**config.mk**
```make
export PLATFORM = ihp-sg13g2
export DESIGN_NAME = turn_signal_input_conditioner
export DESIGN_NICKNAME = d
export VERILOG_FILES = /design/src/rtl/turn_signal_input_conditioner.sv
export SDC_FILE = /design/constraint.sdc
export NUM_CORES = 1
export LEC_CHECK = 0
export BUFFER_PORTS_ARGS = -buffer_cell sg13g2_buf_4
export CAP_MARGIN = 20
export CORE_MARGIN = 20
export CORE_UTILIZATION = 62
export DETAILED_ROUTE_END_ITERATION = 10
export GPL_TIMING_DRIVEN = 0
export PLACE_DENSITY_LB_ADDON = 0.08
export SLEW_MARGIN = 20
export SYNTH_ARGS = -nofsm -noshare
export SYNTH_HDL_FRONTEND = slang
export SYNTH_SLANG_ARGS = --single-unit
```
**constraint.sdc**
```tcl
create_clock -name clk -period 2 [get_ports clk]
set_clock_uncertainty 0.15 [all_clocks]
set_input_delay 0.4 -clock clk [delete_from_list [all_inputs] [get_ports clk]]
set_output_delay 0.4 -clock clk [all_outputs]
set_load 0.01 [all_outputs]
```
**src/rtl/turn_signal_input_conditioner.sv**
```systemverilog
// Conditions the raw turn-signal lever and hazard button contacts into clean requests:
// synchronize, debounce, hazard press-toggle, per-lever auto-cancel FSM and conflict detection.
module turn_signal_input_conditioner #(
   parameter int unsigned DB_CYCLES      = 1_000_000,
   parameter int unsigned TIMEOUT_CYCLES = 1_500_000_000
) (
   input  logic clk,
   input  logic rst_n,
   input  logic LT_SW,
   input  logic RT_SW,
   input  logic HAZ_BTN,
   output logic LT,
   output logic RT,
   output logic HAZ,
   output logic FAULT
);

   localparam int unsigned DbW  = $clog2(DB_CYCLES + 1);
   localparam int unsigned TmrW = $clog2(TIMEOUT_CYCLES + 1);

   localparam logic [DbW-1:0]  DbLast  = DbW'(DB_CYCLES - 1);
   localparam logic [TmrW-1:0] TmrMax  = TmrW'(TIMEOUT_CYCLES);
   localparam logic [TmrW-1:0] TmrLast = TmrW'(TIMEOUT_CYCLES - 1);

   typedef enum logic [1:0] {
      StIdle,
      StActive,
      StCancelled
   } lever_state_e;

   // Channel index: 0 = left lever, 1 = right lever, 2 = hazard button.
   logic [2:0]      raw;
   logic [2:0]      sync1_q;
   logic [2:0]      sync2_q;
   logic [2:0]      db_q;
   logic [DbW-1:0]  db_cnt_q [3];
   logic            haz_prev_q;
   logic            fault_now;

   lever_state_e    state_q [2];
   lever_state_e    state_d [2];
   logic [TmrW-1:0] tmr_q   [2];
   logic [TmrW-1:0] tmr_d   [2];

   assign raw       = {HAZ_BTN, RT_SW, LT_SW};
   assign fault_now = db_q[0] & db_q[1];

   always_ff @(posedge clk or negedge rst_n) begin
      if (!rst_n) begin
         sync1_q <= '0;
         sync2_q <= '0;
      end else begin
         sync1_q <= raw;
         sync2_q <= sync1_q;
      end
   end

   // The stable level flips on the DB_CYCLES-th consecutive disagreeing sample; the counter
   // is cleared on the flip, so it never exceeds DB_CYCLES-1.
   always_ff @(posedge clk or negedge rst_n) begin
      if (!rst_n) begin
         db_q <= '0;
         for (int i = 0; i < 3; i++) begin
            db_cnt_q[i] <= '0;
         end
      end else begin
         for (int i = 0; i < 3; i++) begin
            if (sync2_q[i] == db_q[i]) begin
               db_cnt_q[i] <= '0;
            end else if (db_cnt_q[i] >= DbLast) begin
               db_q[i]     <= sync2_q[i];
               db_cnt_q[i] <= '0;
            end else begin
               db_cnt_q[i] <= db_cnt_q[i] + 1'b1;
            end
         end
      end
   end

   always_comb begin
      for (int i = 0; i < 2; i++) begin
         state_d[i] = state_q[i];
         tmr_d[i]   = tmr_q[i];
         unique case (state_q[i])
            StIdle: begin
               if (db_q[i]) begin
                  state_d[i] = StActive;
                  tmr_d[i]   = '0;
               end
            end
            StActive: begin
               if (!db_q[i]) begin
                  state_d[i] = StIdle;
               end else if (!fault_now && (tmr_q[i] != TmrMax)) begin
                  tmr_d[i] = tmr_q[i] + 1'b1;
                  if (tmr_q[i] == TmrLast) begin
                     state_d[i] = StCancelled;
                  end
               end
            end
            StCancelled: begin
               if (!db_q[i]) begin
                  state_d[i] = StIdle;
               end
            end
            default: begin
               state_d[i] = StIdle;
            end
         endcase
      end
   end

   // Outputs are derived from next-state values so LT/RT/FAULT/HAZ all settle on the same edge.
   always_ff @(posedge clk or negedge rst_n) begin
      if (!rst_n) begin
         for (int i = 0; i < 2; i++) begin
            state_q[i] <= StIdle;
            tmr_q[i]   <= '0;
         end
         haz_prev_q <= 1'b0;
         LT         <= 1'b0;
         RT         <= 1'b0;
         HAZ        <= 1'b0;
         FAULT      <= 1'b0;
      end else begin
         for (int i = 0; i < 2; i++) begin
            state_q[i] <= state_d[i];
            tmr_q[i]   <= tmr_d[i];
         end
         haz_prev_q <= db_q[2];
         LT         <= (state_d[0] == StActive) & ~fault_now;
         RT         <= (state_d[1] == StActive) & ~fault_now;
         HAZ        <= HAZ ^ (db_q[2] & ~haz_prev_q);
         FAULT      <= fault_now;
      end
   end

endmodule

```
**Word level (Yosys, flattened, before mapping)**

Index checks and enable logic that the tools add are counted.

- Output and inout bits: 4
- Input port bits: 5
- Flip-flop bits (word level): 140

- Muxes and demuxes: 26
- Magnitude comparators: 3
- Bitwise gates (word level): 10
- Equality and inequality tests: 19
- Reductions and logical operators: 12
- Add/sub/neg operators: 5

Operators by type and width:

| operator | number |
|---|---|
| $mux 31 | 6 |
| $pmux 31 s2 | 2 |
| $mux 20 | 6 |
| $add 31x1->31 const B | 2 |
| $eq 31x31->1 const B | 2 |
| $ne 31x31->1 const B | 2 |
| $add 20x1->20 const B | 3 |
| $ge 20x20->1 const B | 3 |
| $mux 2 | 10 |
| $ne 2x2->1 const B | 6 |
| $pmux 2 s3 | 2 |
| $eq 2x1->1 const B | 4 |
| $reduce_and 4->1 | 2 |
| $reduce_and 2->1 | 3 |
| $not 1->1 | 5 |
| $and 1x1->1 | 4 |
| $eq 2x2->1 const B | 2 |
| $logic_not 2->1 | 2 |
| $reduce_bool 2->1 | 2 |
| $eq 1x1->1 | 3 |
| $logic_and 1x1->1 | 2 |
| $logic_not 1->1 | 1 |
| $xor 1x1->1 | 1 |

**Logic depth before layout (Yosys ltp)**

Gate-level depths: netlist (run 1).

- Depth after elaboration: 8
- Depth in mapped cells: 9

**Least setup slack after synthesis (run 1)**

Ideal clock, no wire load.

- Path type: register -> register
- Start point: register tmr_q[31] (netlist name)
- End point: register tmr_q[48] (netlist name)
- Cell stages (with the launch flop): 9
- Clock period less this slack: 1536 ps
- Setup slack: 464 ps
- Arrival time: 1264 ps
- Cell sequence: dfrbpq_1 -> nand4_1 -> buf_2 -> or3_1 -> buf_4 -> or2_1 -> nor3_2 -> and4_1 -> mux2_1

- Cells in the longest elaborated chain, start to end: 4

RTL lines:

| item | line | RTL |
|---|---|---|
| start, declared | 42 | `logic [TmrW-1:0] tmr_q [2];` |
| start signal, assigned by index | 128 | `tmr_q[i] <= tmr_d[i];` |
| $add 31x1->31 / $ne 31x31->1 (equally long branches) | 95, 94 |  |
| $mux 31 / $logic_and 1x1->1 (equally long branches) | 94 | `end else if (!fault_now && (tmr_q[i] != TmrMax)) begin` |
| $mux 31 / $ne 2x2->1 (equally long branches) | n/a |  |
| $pmux 31 s2 / $reduce_and 4->1 (equally long branches) | n/a |  |

Several ways; a longest one is shown, not always the timed one. The select of a mux whose other input is x is not followed.
A chain may end at the register's enable or synchronous reset.

**Worst setup path in the final report (run 1)**

- Start point: register tmr_q[31] (netlist name)
- End point: register tmr_q[61] (netlist name)

The elaborated chain is that of the path after synthesis.

==> summary.txt, run 1 <==
Worst setup path
  • WP buf/inv: 3
  • Worst-path cell chain: nand4_1 -> buf_2 -> or3_1 -> buf_4 -> buf_1 -> nor4_2 -> nand4_1 -> nor3_1 -> a21o_1
  • Critical Path AT: 2.00 ns
  • RR Startpoint: tmr_q[31]
  • Crit path max-delay cell type: nor4_2
  • Most used cell, CP: nand4_1
  • CP Class: reg -> reg
  • CP Launch Point: tmr_q[31]
  • Worst EP required: 2.10 ns
  • Critical Path Max Stage Delay: 0.35 ns
  • Critical path's top delay family: simple AND/OR/NAND/NOR gates
  • CP Capture Type: flip-flop
  • CP Max Fanout: 8
  • Crit path launch type: flip-flop

Synthesis
  • Yosys top cell area share: 53.0%
  • Cell type with the highest aggregate area in the netlist: dfrbpq_1
  • Syn Std Cell Area: 12900 µm²
  • Area contributors post-synth: dfrbpq_1, nor2_1, xnor2_1, xor2_1, nand2_1
  • Sequential area share after synthesis: ~53%
  • Gate Count Post-Synth: 757
  • FF+latch count, synth: 140
  • Syn_nets: around 760
  • Avg Inst Size Synth: 17.1 µm²
  • Syn. warnings: 1
  • Yosys cell types: 32

Hold path
  • Worst min path class: reg -> reg
  • Hold Startpoint: sync1_q[0]

Finish
  • Most frequent cells in the layout: dfrbpq_1, nor2_1, buf_1, nand2_1, xnor2_1
  • Commonest non-fill, non-tap cell in the layout: dfrbpq_1
  • Final-stage net count: 871
  • Final Cell Area: 15000 µm²
  • Ant. Diodes: 0
  • Layout cell share with drive strength beyond 1: a little under a tenth
  • Synthesis-to-layout area growth: 16.0%

Clock network
  • TritonCTS clock tree: built
  • Maximum root-to-sink buffer count: 3
  • H-tree depth: 5
  • CTS Buf Count: 49
  • Clk Latency, worst-skew pair: 0.37 ns
  • Reg clk slew, reported paths: 0.03 ns
  • Clock sinks: 140
  • Root Buffer: buf_8
  • Post-cts resize count: 0

Drt
  • Detailed Route WL: 19500 µm
  • Drt first pass iters: 4
  • 1st-iter DRT viols: 307
  • Vias: around 5500
  • Vias/cell: roughly 6.2
  • ANT nets after route: 0
  • DRC: 0
  • Average wire per standard cell: 22.3 µm

Outcome
  • Failing checks: fanout limit
  • Status: finished, violations left

STA
  • Period Utilization, post-route: between 90% and 100%
  • TNS Setup: 0 ns
  • Fmax: 526 MHz
  • RSZ-0062 raised after global routing: no
  • Final Hold Vio Count: 0
  • Final number of setup-violating endpoints: 0
  • Pins over their fanout limit: 1
  • Tmin final: 1.90 ns
  • Slew HR: 86.3%
  • Pins Over Slew Limit: 0
  • Slew @ Worst Pin: 0.345 ns

Global routing
  • First-pass GRT wire length: 33100 µm
  • Initial antenna violation count: 0
  • Total GRT Usage: 8.04%
  • GRT Residual Overflow: 0
  • Largest net degree at the start of global routing: 17
  • Vias in the first global route: between 5000 and 6000

Placement
  • Cell Area, Placed: around 13000 µm²
  • GPL Wtd Cong: 0.465
  • HPWL Detailed: 13600 µm
  • Port bufs: 8

Floorplan
  • Die area: 34000 µm²
  • Initial Util: about 64%
  • Die Wd: 185 µm
  • Tap Count: 0
  • Core Area: ~20000 µm²
  • IO Pins: 9
  • Row count: 37
  • DIE HEIGHT: 185 µm

Pwr
  • Leak: approximately 420 nW
  • Worst VDD drop: ~6200 µV
  • Power Density: 485 nW/µm²

Flow run
  • # Max-Cap Violations: 0
[cell type report]
cell class	count	area (µm²)
plain buffers	44	372
clock buffers	49	1500
clock inverters	12	65.3
fillers	841	5110
inverters	26	142
multi-input cells	547	5580
flip-flops and latches	140	6860
repair buffers	58	508
[path summary, 6_finish.rpt]
check / endpoint / slack [ns] / cells past startpoint
worst max-delay path: tmr_q[61] / 0.1 / 9
max in group asynchronous: db_cnt_q[40] / 0.79 / 5
min in group asynchronous: tmr_q[47] / 0.24 / 2
worst max register to register: tmr_q[61] / 0.1 / 9
worst min register to register: sync2_q[0] / 0.04 / 0
worst min-delay path: sync2_q[0] / 0.04 / 0
[kinds of logic after synthesis]
group	Yosys count	synth area share, %
AO/OA/AOI/OAI	54	4.06
flip-flops	140	53.0
multiplexers	9	1.26
buffers and inverters	70	3.97
AND/OR/NAND/NOR	390	27.2
XOR/XNOR	94	10.5
[state kept, by name, indices dropped and copies added (netlist names)]
signal	cells
tmr_q	62
db_q	3
FAULT	1
state_q	4
LT	1
db_cnt_q	60
haz_prev_q	1
sync2_q	3
HAZ	1
RT	1
sync1_q	3
[report_power, final]
group | switching [mW] | internal (mW)
registers | 0.0112 | 3.81
clock network | 1.00 | 2.39
logic | 0.0572 | 0.0259
total | 1.07 | 6.22
[metrics by stage]
stage	setup slack, ns	power [mW]	hold slack, ns	cells	util [%]
after global placement	0.285	3.92	0.0368	765	64.9
after detailed placement	0.0858	3.93	0.0342	808	66.4
after global routing	0.00842	7.48	0.0499	876	74.6
after CTS	0.0692	7.33	0.0411	872	74.5
final	0.0992	7.29	0.0408	876	74.6
after floorplan	0.464	3.87	0.0336	757	-
[Yosys cell counts]
library cell / n
o21ai_1: 28
nand3_1: 30
buf_8: 1
buf_2: 8
a21oi_1: 15
nor4_1: 31
or3_1: 8
nand3b_1: 1
a21o_1: 9
and3_1: 6
buf_1: 32
nor2_1: 126
or2_1: 8
nand4_1: 27
dfrbpq_1: 140
nand2_1: 58
nor3_1: 21
buf_4: 3
nor4_2: 2
and4_2: 1
xor2_1: 44
and4_1: 12
nand2b_1: 9
nor2b_1: 21
xnor2_1: 50
and2_1: 20
a22oi_1: 2
inv_1: 26
or4_1: 3
nor3_2: 5
mux2_1: 9
or4_2: 1
[what timing repair did]
action	4_1_cts	5_1_grt
hold buffers	3	0
hold endpoints to repair	3	0
endpoints found under the setup margin	0	13
setup buffers	0	4
[per-layer routing]
layer,vias to the layer above,GRT usage [%],wire length (µm)
Metal1,2893,-,-
Metal2,2460,20.9,10600
Metal3,111,12.2,8230
Metal4,0,0.107,677
Metal5,-,0,0
No activity file was read; power rests on OpenSTA's default activity.
==> run 2, diff against run 1 <==
- SETUP_SLACK_MARGIN: unset -> 0.3
==> run 2 against run 1 <==
Compared with the run above:
- the flow still finishes with violations (fanout limit)
- cell count is 2.9% higher
- setup slack better by 0.25 ns
- first-iteration DRC count is 2.0% lower
- total power hardly changed
- sequential power hardly changed
- critical endpoint is now tmr_q[26]
- largest cell class unchanged
- highest routed layer unchanged
==> summary.txt, run 2 (synthesis results as in run 1) <==
Clock network
  • CTS Buf Count: 49 (unchanged)
  • Root Buffer: buf_8
  • H-tree depth: 5 (unchanged)
  • Reg clk slew, reported paths: 0.03 ns (about the same)
  • Maximum root-to-sink buffer count: 3 (unchanged)
  • Clk Latency, worst-skew pair: 0.37 ns (about the same)
  • TritonCTS clock tree: built
  • Clock sinks: 140 (unchanged)

Drt
  • DRC: 0 (unchanged)
  • Metal4 routed WL: 773 µm (+14%)
  • 1st-iter DRT viols: 301 (-2.0%)
  • ANT nets after route: 0 (unchanged)
  • Detailed Route WL: 20500 µm (+4.8%)
  • Average wire per standard cell: 22.7 µm (+1.9%)
  • Metal2 WL: 11300 µm (+6.5%)
  • Drt first pass iters: 5 (+1)
  • Vias/cell: 6.28 (+0.73%)
  • Vias: 5661 (+3.6%)
  • Metal3 WL: 8380 µm (+1.8%)

Finish
  • Synthesis-to-layout area growth: 18.6%
  • Regs by FF count: tmr_q (62), db_cnt_q (60), state_q (4)
  • Commonest non-fill, non-tap cell in the layout: dfrbpq_1
  • Ant. Diodes: 0 (unchanged)
  • Largest register FFs: 62 (unchanged)
  • Most frequent cells in the layout: dfrbpq_1, nor2_1, buf_1, nand2_1, xnor2_1
  • Layout cell share with drive strength beyond 1: 12.4% (+3.4 points)
  • Final-stage net count: 896 (+2.9%)
  • Reg with most FFs: tmr_q

STA
  • Pins over their fanout limit: 1 (unchanged)
  • Final number of setup-violating endpoints: 0 (unchanged)
  • Slew HR: 87.2% (+0.92 points)
  • RSZ-0062 raised after global routing: yes
  • Tmin final: 1.66 ns (-0.246 ns)
  • Slew @ Worst Pin: 0.321 ns (-0.0231 ns)
  • Pins Over Slew Limit: 0 (unchanged)
  • TNS Setup: 0 ns (unchanged)
  • Final Hold Vio Count: 0 (unchanged)
  • Fmax: 604 MHz (+15%)
  • Period Utilization, post-route: 82.8% (-12 points)

Pwr
  • Worst VDD drop: 4950 µV (-20%)
  • Design Power: 7.30 mW (about the same)
  • Power Density: 475 nW/µm² (-2.0%)
  • Leak: 405 nW (-3.3%)

Global routing
  • GRT Residual Overflow: 0 (unchanged)
  • Vias in the first global route: 5635 (+0.43%)
  • Total GRT Usage: 8.09% (+0.058 points)
  • Largest net degree at the start of global routing: 17 (unchanged)
  • First-pass GRT wire length: 33400 µm (+0.72%)
  • Initial antenna violation count: 0 (unchanged)

Floorplan
  • Row count: 37 (unchanged)
  • DIE HEIGHT: 185 µm (unchanged)
  • Tap Count: 0 (unchanged)
  • Initial Util: 64.3% (unchanged)
  • Core Area: 20100 µm² (unchanged)
  • Die Wd: 185 µm (unchanged)
  • Die area: 34000 µm² (unchanged)
  • IO Pins: 9 (unchanged)

Worst setup path
  • CP Max Fanout: 8 (unchanged)
  • CP Capture Type: flip-flop
  • Worst EP required: 2.09 ns (about the same)
  • Critical Path AT: 1.75 ns (-0.25 ns)
  • CP Class: reg -> reg
  • Crit path launch type: flip-flop

Outcome
  • Status: finished, violations left
  • Failing checks: fanout limit

Placement
  • Port bufs: 8 (unchanged)
  • HPWL Detailed: 13600 µm (unchanged)
  • GPL Wtd Cong: 0.465 (unchanged)

Flow run
  • # Max-Cap Violations: 0 (unchanged)

Hold path
  • Worst min path class: reg -> reg
-- run 2: changes by cell type in the layout (fill, tap and decap cells not counted), sizes merged --
cell / change
buf: +25
-- run 2: cell type report --
class / instances / area, µm²
repair buffers: 83 / 715
clock inverters: 12 / 65.3
clock buffers: 49 / 1500
flip-flops and latches: 140 / 6870
plain buffers: 44 / 376
multi-input cells: 547 / 5680
inverters: 26 / 142
fillers: 810 / 4790
-- run 2: path summary, 6_finish.rpt --
kind | from | to | slack (ns) | cells past startpoint
max reg2reg | tmr_q[9] | tmr_q[26] | 0.34 | 10
min | sync1_q[0] | sync2_q[0] | 0.04 | 0
min in group asynchronous | rst_n | tmr_q[47] | 0.24 | 2
max | tmr_q[9] | tmr_q[26] | 0.34 | 10
min reg2reg | sync1_q[0] | sync2_q[0] | 0.04 | 0
max in group asynchronous | rst_n | db_cnt_q[43] | 0.78 | 5
-- run 2: timing repair --
action                                 4_1_cts  5_1_grt
gates resized for setup                      2       29
setup endpoints to repair                   24       63
setup buffers                                9       20
hold buffers                                 3        0
pin swaps                                    3       12
endpoints found under the hold margin        3        0
-- run 2: through the flow --
stage / util (%) / instance area [µm²] / std cells / hold WS, ns / worst slack (ns)
final: 76.2 / 15300 / 901 / 0.0408 / 0.345
after global routing: 76.2 / 15300 / 901 / 0.0499 / 0.208
after CTS: 74.8 / 15100 / 881 / 0.0411 / 0.296
after detailed placement: 66.4 / 13400 / 808 / 0.0342 / 0.0858
after global placement: 64.9 / 13100 / 765 / 0.0368 / 0.285
after floorplan: - / 12900 / 757 / 0.0336 / 0.464
-- run 2: routing by layer --
| layer | vias to the layer above | GRT usage [%] | part of all wire (%) |
|---|---|---|---|
| Metal1 | 2939 | - | - |
| Metal2 | 2580 | 21.1 | 55 |
| Metal3 | 142 | 12.2 | 41 |
| Metal4 | 0 | 0.107 | 3.8 |
| Metal5 | - | 0 | 0 |
-- run 2: report_power, final --
group	internal, mW	switching (mW)
sequential	3.81	0.0111
clock	2.39	1.01
combinational	0.0265	0.0579
-- run 2: critical path: stages (launching register included) --
cell and delay (ns):
dfrbpq_1 0.21, nand4_1 0.12, buf_2 0.13, or2_1 0.15
nor4_2 0.14, buf_1 0.11, nand2b_1 0.10, buf_4 0.12
buf_4 0.11, a21o_1 0.08, a21o_1 0.11
==> run 3, diff against run 2 <==
- clock period: 2 -> 1.54 ns (I/O delays scaled with it)
==> run 3 against run 2 <==
Compared with the run above:
- the run ends with fanout limit, setup timing unresolved
- die area is the same
- register-to-register slack worse by 0.58 ns
- design area rose by 17%
- global-route usage up 2.9 points
- critical path depth unchanged
- cell count is 16% higher
- via count grew 29%
- first-iteration DRC count grew to 2.5 times the previous value
- core utilization increased by 13 points
- setup slack got worse by 0.58 ns
- total power grew 33%
- largest cell class unchanged
- largest power group unchanged
- highest routed layer is now Metal5
==> summary.txt, run 3 (synthesis results as in run 1) <==
Outcome
  • Status: finished, violations left
  • Failing checks: fanout limit, setup timing

Drt
  • Drt first pass iters: 5 (unchanged)
  • Vias: 7296 (+29%)
  • Average wire per standard cell: 31.8 µm (+40%)
  • DRC: 0 (unchanged)
  • ANT nets after route: 0 (unchanged)
  • Vias/cell: 6.98 (+11%)
  • Detailed Route WL: 33300 µm (+63%)
  • 1st-iter DRT viols: 754 (+150%)

Pwr
  • Clk pwr share: 47.0% (+0.5 points)
  • Switching Power: 1.59 mW (+48%)
  • Power Density: 545 nW/µm² (+15%)
  • Combinational power share: 2.0% (+0.8 points)
  • Sw frac: 16.3% (+1.6 points)
  • Design Power: 9.74 mW (+33%)
  • Worst VDD drop: 6730 µV (+36%)
  • Pint: 8.15 mW (+31%)
  • Sequential share of power: 51.0% (-1.4 points)
  • Leak: 329 nW (-19%)

STA
  • TNS Setup: -5.30 ns (-5.30 ns)
  • Final number of setup-violating endpoints: 74 (+74)
  • Tmin final: 1.78 ns (+0.123 ns)
  • Pins Over Slew Limit: 0 (unchanged)
  • Setup ws final: -0.238 ns (-0.583 ns)
  • Final Hold Vio Count: 0 (unchanged)
  • Slew HR: 82.2% (-5.0 points)
  • Hold WS: 0.0350 ns (-0.00582 ns)
  • Slew @ Worst Pin: 0.447 ns (+0.126 ns)
  • Pins over their fanout limit: 1 (unchanged)
  • Period Utilization, post-route: 115% (+33 points)
  • RSZ-0062 raised after global routing: yes
  • Fmax: 562 MHz (-6.9%)

Placement
  • Port bufs: 8 (unchanged)
  • Cell Area, Placed: 13700 µm² (+2.4%)
  • HPWL Detailed: 13900 µm (+2.1%)
  • GPL Wtd Cong: 0.458 (-1.5%)

Clock network
  • H-tree depth: 5 (unchanged)
  • Reg clk slew, reported paths: 0.03 ns (about the same)
  • Clk Latency, worst-skew pair: 0.38 ns (about the same)
  • TritonCTS clock tree: built
  • CTS Buf Count: 49 (unchanged)
  • Maximum root-to-sink buffer count: 3 (unchanged)
  • Clock sinks: 140 (unchanged)
  • Root Buffer: buf_8

Worst setup path
  • Crit path launch type: flip-flop
  • CP Max Fanout: 8 (unchanged)
  • Critical Path AT: 1.86 ns (+0.11 ns)
  • CP Capture Type: flip-flop
  • Crit path max-delay cell type: nor4_2
  • Critical Path Max Stage Delay: 0.26 ns (+0.05 ns)
  • Worst EP required: 1.62 ns (-0.47 ns)
  • Critical path's top delay family: simple AND/OR/NAND/NOR gates
  • WP buf/inv: 5 (+1)
  • Worst-path cell chain: buf_2 -> buf_4 -> nor2b_2 -> nand4_1 -> nor4_2 -> buf_1 -> buf_2 -> buf_1 -> xnor2_1 -> nor2_1
  • CP Class: reg -> reg

Finish
  • Most frequent cells in the layout: buf_1, dfrbpq_1, nor2_1, buf_8, buf_2
  • # fillers: 486 (-40%)
  • Regs by FF count: tmr_q (62), db_cnt_q (60), state_q (4)
  • Final core occ: 88.8% (+13 points)
  • Reg with most FFs: tmr_q
  • Layout cell share with drive strength beyond 1: 33.0% (+21 points)
  • Largest register FFs: 62 (unchanged)
  • Final-stage net count: 1038 (+16%)
  • Synthesis-to-layout area growth: 38.1%
  • Commonest non-fill, non-tap cell in the layout: buf_1
  • Ant. Diodes: 0 (unchanged)
  • Final Cell Area: 17900 µm² (+17%)

Floorplan
  • Die Wd: 185 µm (unchanged)
  • Initial Util: 64.3% (unchanged)
  • Die area: 34000 µm² (unchanged)
  • Tap Count: 0 (unchanged)
  • DIE HEIGHT: 185 µm (unchanged)
  • IO Pins: 9 (unchanged)
  • Row count: 37 (unchanged)
  • Core Area: 20100 µm² (unchanged)

Global routing
  • First-pass GRT wire length: 43700 µm (+31%)
  • Initial antenna violation count: 0 (unchanged)
  • Total GRT Usage: 11.0% (+2.9 points)
  • Vias in the first global route: 6471 (+15%)
  • GRT Residual Overflow: 0 (unchanged)
  • Largest net degree at the start of global routing: 17 (unchanged)

Flow run
  • # Max-Cap Violations: 0 (unchanged)

Hold path
  • Worst min path class: reg -> reg
==> run 3: changes by cell type in the layout (fill, tap and decap cells not counted), sizes merged <==
cell / previous run / this run
buf: 173 / 317
==> run 3: stage by stage <==
step | instances | worst slack, ns
after floorplan | 757 | 0.0131
after detailed placement | 808 | -0.450
after global routing | 1045 | -0.284
after global placement | 765 | -0.211
after CTS | 994 | -0.102
final | 1045 | -0.238
==> run 3: final cells by class <==
type | count | area [µm²] | share of cell area, %
Sequential cell | 140 | 6940 | 38.8
Inverter | 26 | 142 | 0.791
Timing Repair Buffer | 225 | 2370 | 13.2
Clock buffer | 51 | 1520 | 8.49
Multi-Input combinational cell | 547 | 6250 | 34.9
Clock inverter | 12 | 65.3 | 0.365
Buffer | 44 | 597 | 3.34
==> run 3: timing repair <==
item,CTS,global route
hold endpoints to repair,3,0
hold buffers,3,0
setup endpoints to repair,129,131
gates resized for setup,188,74
pin swaps,120,83
setup buffers,120,51
==> run 3: path summary, 6_finish.rpt <==
| path | start | end | slack, ns | cells after the start |
|---|---|---|---|---|
| hold / removal | sync1_q[2] | sync2_q[2] | 0.03 | 0 |
| setup / recovery | db_q[0] | tmr_q[55] | -0.24 | 10 |
| max in group asynchronous | rst_n | tmr_q[43] | 0.42 | 4 |
| hold reg to reg | sync1_q[2] | sync2_q[2] | 0.03 | 0 |
| setup reg to reg | db_q[0] | tmr_q[55] | -0.24 | 10 |
| min in group asynchronous | rst_n | tmr_q[42] | 0.22 | 2 |
==> run 3: power by group through the flow <==
stage	clock, mW	sequential [mW]	combinational [mW]
2_1_floorplan	0	5.01	0.0284
3_3_place_gp	0	5.01	0.0841
3_5_place_dp	0	5.01	0.107
4_1_cts	4.46	4.96	0.176
5_1_grt	4.74	4.96	0.207
6_report	4.58	4.96	0.196
==> run 3: worst register-to-register path, stage by stage (launching register included) <==
cell      delay (ns)
dfrbpq_1        0.18
buf_2           0.09
buf_4           0.13
nor2b_2         0.14
nand4_1         0.19
nor4_2          0.26
buf_1           0.14
buf_2           0.10
buf_1           0.08
xnor2_1         0.09
nor2_1          0.10
==> run 3: layer usage <==
metal,global-route usage (%),routed length (µm),vias up
Metal4,1.11,3900,6
Metal1,-,-,3231
Metal2,30.8,17700,3523
Metal5,0,62,-
Metal3,14.2,11600,536
